`config.mk`:
```
export PLATFORM = asap7
export DESIGN_NAME = pc_unit
export DESIGN_NICKNAME = d
export VERILOG_FILES = /design/src/rtl/pc_unit.sv
export SDC_FILE = /design/constraint.sdc
export NUM_CORES = 1
export LEC_CHECK = 0
export BUFFER_PORTS_ARGS = -buffer_cell BUFx4_ASAP7_75t_R
export CORE_ASPECT_RATIO = 1.4
export CORE_MARGIN = 1
export CORE_UTILIZATION = 51
export CORNER = WC
export DETAILED_ROUTE_END_ITERATION = 6
export PLACE_DENSITY = 0.72
export SLEW_MARGIN = 20
export SYNTH_ARGS = -nofsm -noshare
export SYNTH_HDL_FRONTEND = slang
export SYNTH_SLANG_ARGS = --single-unit
```
`constraint.sdc`:
```
# times in ps, capacitances in fF
create_clock -name clock -period 2260 [get_ports clock]
set_clock_uncertainty 10 [all_clocks]
set_input_delay 678 -clock clock [delete_from_list [all_inputs] [get_ports clock]]
set_output_delay 678 -clock clock [all_outputs]
set_load 2 [all_outputs]
```
`src/rtl/pc_unit.sv`:
```
// Program counter with branch/jump/jump-register redirect selection,
// stall-time redirect buffering, a fetch counter and a sticky
// misaligned jump-register flag.
module pc_unit #(
  parameter int unsigned     WIDTH        = 32,
  parameter int unsigned     INC_BYTES    = 4,
  parameter logic [WIDTH-1:0] RESET_VECTOR = '0,
  parameter int unsigned     CNT_WIDTH    = 16
) (
  input  logic                 clock,
  input  logic                 reset,
  input  logic                 stall,
  input  logic                 branch_taken,
  input  logic [WIDTH-1:0]     branch_offset,
  input  logic                 jump,
  input  logic [25:0]          jump_index,
  input  logic                 jump_reg,
  input  logic [WIDTH-1:0]     reg_target,
  output logic [WIDTH-1:0]     pc_out,
  output logic [WIDTH-1:0]     pc_plus_inc,
  output logic                 redirect_pending,
  output logic [CNT_WIDTH-1:0] fetch_count,
  output logic                 misaligned_err
);

  localparam logic [WIDTH-1:0] INC_VAL    = WIDTH'(INC_BYTES);
  localparam logic [WIDTH-1:0] LOW_MASK   = WIDTH'(INC_BYTES - 1);
  localparam logic [WIDTH-1:0] ALIGN_MASK = ~LOW_MASK;

  logic [WIDTH-1:0]     pc_q, pc_d;
  logic                 pend_q, pend_d;
  logic [WIDTH-1:0]     pend_tgt_q, pend_tgt_d;
  logic [CNT_WIDTH-1:0] cnt_q, cnt_d;
  logic                 mis_q, mis_d;

  logic                 live_redirect;
  logic [WIDTH-1:0]     live_target;
  logic [WIDTH-1:0]     jr_target;
  logic [WIDTH-1:0]     j_target;
  logic [WIDTH-1:0]     br_target;

  assign pc_out           = pc_q;
  assign pc_plus_inc      = pc_q + INC_VAL;
  assign redirect_pending = pend_q;
  assign fetch_count      = cnt_q;
  assign misaligned_err   = mis_q;

  // Candidate targets for each redirect source
  always_comb begin
    jr_target = reg_target & ALIGN_MASK;
    j_target  = {pc_plus_inc[WIDTH-1:28], jump_index, 2'b00};
    br_target = pc_plus_inc + (branch_offset << 2);
  end

  // Priority select of the live redirect: jump_reg > jump > branch
  always_comb begin
    live_redirect = jump_reg | jump | branch_taken;
    live_target   = br_target;
    if (jump_reg) begin
      live_target = jr_target;
    end else if (jump) begin
      live_target = j_target;
    end
  end

  // Next-state: advance, redirect, or hold and buffer during stall
  always_comb begin
    pc_d       = pc_q;
    pend_d     = pend_q;
    pend_tgt_d = pend_tgt_q;
    cnt_d      = cnt_q;
    mis_d      = mis_q | (jump_reg & ((reg_target & LOW_MASK) != '0));
    if (!stall) begin
      cnt_d = cnt_q + CNT_WIDTH'(1);
      if (live_redirect) begin
        pc_d   = live_target;
        pend_d = 1'b0;
      end else if (pend_q) begin
        pc_d   = pend_tgt_q;
        pend_d = 1'b0;
      end else begin
        pc_d = pc_plus_inc;
      end
    end else if (live_redirect) begin
      pend_tgt_d = live_target;
      pend_d     = 1'b1;
    end
  end

  // State registers with synchronous reset
  always_ff @(posedge clock) begin
    if (reset) begin
      pc_q       <= RESET_VECTOR;
      pend_q     <= 1'b0;
      pend_tgt_q <= '0;
      cnt_q      <= '0;
      mis_q      <= 1'b0;
    end else begin
      pc_q       <= pc_d;
      pend_q     <= pend_d;
      pend_tgt_q <= pend_tgt_d;
      cnt_q      <= cnt_d;
      mis_q      <= mis_d;
    end
  end

endmodule

```
==> results.rst <==
.. list-table::
   :header-rows: 1

   * - Metric
     - Value
   * - Outcome
     - completed
   * - Critical path endpoint category
     - primary output
   * - Relative slew margins
     - 27.5%
   * - Max-cap violations
     - 0
   * - DP Wirelength
     - ~2700 um
   * - Count of unique library cells instantiated by Yosys
     - 45
   * - RSZ-0062 raised after global routing
     - false
   * - Critical hold path startpoint
     - pend_tgt_q[23]$_SDFFE_PP0P_
   * - Pre-Repair DR Iteration Count
     - 5
   * - Count of buffers from port buffering
     - about 180
   * - Final Hold Viols
     - 0
   * - DRT antenna net count
     - 0
   * - Pwr per Cell Area
     - 791 mW/mm2
   * - GRT Resource Usage Total
     - about an eighth
   * - Clock buffer depth
     - 2
   * - Dominant cell type by area after synthesis
     - DFFHQNx1
   * - Via count
     - around 11,000
   * - First-pass GRT wire length
     - 5200 um
   * - Ys async rst share
     - 0%
   * - Final GP Congestion
     - just under 0.6
   * - Crit-path cells
     - OR4x1 -> OR2x2 -> OR4x1 -> OR5x1 -> XNOR2x2 -> BUFx4
   * - Class of the tightest hold or removal check
     - register to register
   * - Die X-Extent
     - 15.6 um
   * - Minimum setup slack in the final design
     - 810 ps
   * - Layout cell share with drive strength beyond 1
     - 44.4%
   * - Yosys top cell area share
     - 18.2%
   * - Worst flop-to-flop path startpoint
     - pc_out[7]$_SDFFE_PP0N_
   * - Clock Pin Slew Worst Setup and Hold Paths
     - 45 ps
   * - Terminating pin of the worst hold path
     - pend_tgt_q[23]$_SDFFE_PP0P_
   * - Combinational power share
     - about 45%
   * - Synthesis-stage register bit count
     - between 80 and 90
   * - Critical Path Max Stage Delay
     - 147 ps
   * - Number of warnings issued by yosys
     - 1
   * - Number of failing setup endpoints in the final timing report
     - 0
   * - Number of cells on the worst reg-to-reg path
     - 11
   * - Floorplan die area
     - between 300 and 400 um2
   * - Max-slew violations
     - 0
   * - Gr ovfl total
     - 0
   * - Final-stage net count
     - between 1,000 and 1,500
   * - Post-route DRC
     - 0
   * - Wire length per cell
     - between 2 and 2.5 um
   * - Antenna diode count
     - 0
   * - Floorplan row count
     - 70
   * - Number of resized instances in the post-cts repair step
     - 0
   * - Number of buffers inserted to repair setup after CTS
     - 0
   * - Internal power contribution
     - around 0.074 mW
   * - Setup tns final
     - 0 ps
   * - Clock period minus worst slack
     - 1450 ps
   * - Master cell of the clock root buffer
     - BUFx4
   * - Flip-flop cell with the highest count after synthesis
     - DFFHQNx1
   * - Cell depth of the worst min-delay path
     - 1
   * - Setup slack of the worst register-to-register path
     - 1287 ps
   * - Worst Setup Path Type
     - register to primary output
   * - Vias per Instance
     - 8.02
   * - Total clock sinks
     - 82
   * - Post-Layout Cell Count
     - around 1,400
   * - CP arrival
     - 762 ps
   * - CP max-delay cell
     - DFFHQNx1
   * - FMAX
     - 690 MHz
   * - Area of the core region
     - 255 um2
   * - Cell count after synthesis
     - 1,159
   * - I/O pin cnt
     - 178
   * - Tightest Pin Transition
     - 232 ps
   * - Static leakage
     - 1790 nW
   * - Via count of the first global-routing pass
     - 10,095
   * - Sequential share of power
     - 34.1%
   * - Cell Area, Synth
     - 131 um2
   * - TritonCTS clock tree
     - built
   * - Fraction of power spent switching nets
     - 35.0%
   * - Final period utilization
     - 64.2%
   * - Layout Area Growth over Synthesis
     - 12.7%
   * - Worst Setup Start Kind
     - register
   * - Share of total power in the clock network
     - 21.2%
   * - Clock latency on the worst-skew pair
     - 99 ps
   * - Destination of the worst register-to-register timing path
     - pc_out[31]$_SDFFE_PP0N_
   * - Clock buffer count from CTS
     - 9
   * - Syn Area/Cell
     - 0.113 um2
   * - Top area cells in the synthesized netlist
     - DFFHQNx1 (18%), OA211x2 (8.3%), XNOR2x2 (6.7%)
   * - Post-placement setup slack
     - 832 ps
   * - Syn nets
     - 1,257
   * - Data required time at the worst endpoint
     - about 1600 ps
   * - Dominant delay contributor by cell family on the critical path
     - simple AND/OR/NAND/NOR gates
   * - Peak fanout along the critical path
     - 14
   * - Effective utilization at floorplan
     - 51.5%
   * - Post-Place Cell Area
     - 145 um2
   * - Area of all placed cells without fillers
     - 148 um2
   * - Post-CTS Hold Fix Bufs
     - 0
   * - Most numerous cell in the Yosys netlist
     - INVx1
   * - WL final
     - 3450 um
   * - Switching power summed over all nets
     - between 0.04 and 0.05 mW
   * - Placed Cells incl. Taps
     - between 1,000 and 1,500
   * - Cell repeated most along the worst path
     - OR4x1
   * - Total power after layout
     - 0.117 mW
   * - Most instantiated cells after synthesis
     - INVx1 (117), AO21x1 (100), BUFx2 (99), NAND2x1 (97), OA211x2 (94)
   * - Die boundary height
     - around 21 um
   * - Worst path bufs/invs
     - 1
   * - Sequential fraction of the synthesis area
     - 18.2%
   * - Pin count of the biggest net entering global routing
     - 44
   * - Highest ir drop seen on vdd
     - 419 uV
   * - Number of levels the H-tree was split into
     - 3
   * - Starting DRT DRC Count
     - around 250
[how the worst max path moves through the flow]
stage                           start                           to  slack [ps]  cells after the start
5_1_grt        pc_out[2]$_SDFFE_PP0N_              pc_plus_inc[27]         787                      8
3_3_place_gp         branch_offset[0]  pend_tgt_q[29]$_SDFFE_PP0P_         832                     16
2_1_floorplan        branch_offset[0]      pc_out[31]$_SDFFE_PP0N_         909                     16
3_5_place_dp         branch_offset[0]      pc_out[15]$_SDFFE_PP0N_         832                     16
6_report       pc_out[7]$_SDFFE_PP0N_              pc_plus_inc[29]         810                      6
4_1_cts        pc_out[2]$_SDFFE_PP0N_              pc_plus_inc[27]         814                      8
[placed cells by master, fill, tap and decap left out, types with 9 or more instances in the layout]
| master | n |
|---|---|
| BUFx4 | 184 |
| AND3x1 | 47 |
| AO221x1 | 13 |
| NOR3x1 | 9 |
| AOI211x1 | 11 |
| XNOR2x2 | 55 |
| OR5x1 | 11 |
| AO21x1 | 100 |
| OA211x2 | 94 |
| OR2x2 | 40 |
| AND2x2 | 52 |
| AOI21x1 | 15 |
| OA21x2 | 49 |
| INVx1 | 115 |
| XOR2x2 | 10 |
| AND4x1 | 12 |
| OR4x1 | 19 |
| BUFx2 | 9 |
| AO31x2 | 9 |
| MAJx2 | 12 |
| NOR2x1 | 44 |
| DFFHQNx1 | 81 |
| OAI21x1 | 16 |
| OA31x2 | 10 |
| AO32x1 | 12 |
| OR3x1 | 54 |
| NAND2x1 | 97 |
[power by group through the flow]
stage / Clock, mW / Combinational [mW] / Sequential [mW]
4_1_cts: 0.0251 / 0.0522 / 0.0399
2_1_floorplan: 0 / 0.0430 / 0.0395
3_5_place_dp: 0 / 0.0520 / 0.0412
3_3_place_gp: 0 / 0.0517 / 0.0412
5_1_grt: 0.0260 / 0.0543 / 0.0401
6_report: 0.0249 / 0.0523 / 0.0399
[through the flow]
stage                     util [%]  hold WS [ps]
final                         58.0          76.4
after global routing          58.0          79.4
after CTS                     58.0          76.7
after detailed placement      57.0          75.8
after global placement        56.9          77.2
after floorplan                  -          71.0
[cell families (layout without fill, tap and decap cells)]
kind of cell               after synthesis  count (layout)  share of synthesized area (%)
xor gates and xnor gates                66              66                           8.07
DFF                                     82              82                           18.2
buffers and inverters                  233             319                           10.7
and+or+nand+nor                        403             403                           28.6
adders and majority gates               14              14                           1.51
AOI/OAI and AO/OA                      361             361                           32.9
[state kept, by name, indices dropped and copies added (netlist names)]
register          flops
pend_tgt_q           32
pc_out               32
redirect_pending      1
fetch_count          16
misaligned_err        1
[cell type report]
class | count | area [um2]
sequential | 82 | 23.9
inverter | 117 | 5.15
timing repair buffer | 186 | 18.9
clock buffer | 10 | 1.36
fill | 1424 | 107
multi-input combinational | 844 | 93.4
tap | 140 | 4.08
clock inverter | 6 | 1.22
[per-layer routing]
metal / up-vias / GRT usage (%) / part of all wire [%] / routed length (um)
M1: 4235 / - / - / -
M2: 6034 / 25.7 / 34 / 1180
M3: 710 / 28.8 / 54 / 1850
M4: 123 / 2.35 / 9.1 / 312
M5: 0 / 2.71 / 3.0 / 102
M6: 0 / 0 / 0 / 0
M7: - / 0 / 0 / 0
[worst register-to-register path, stage delays in order, from the launching register on]
cell and delay (ps):
DFFHQNx1 147, OR4x1 129, OR2x2 87, OR4x1 95
OR5x1 86, XNOR2x2 64, XOR2x2 65, AND4x1 51
AND5x1 75, AO211x2 44, AND5x1 59, OA211x2 40
Power figures use the tool's default switching activity.
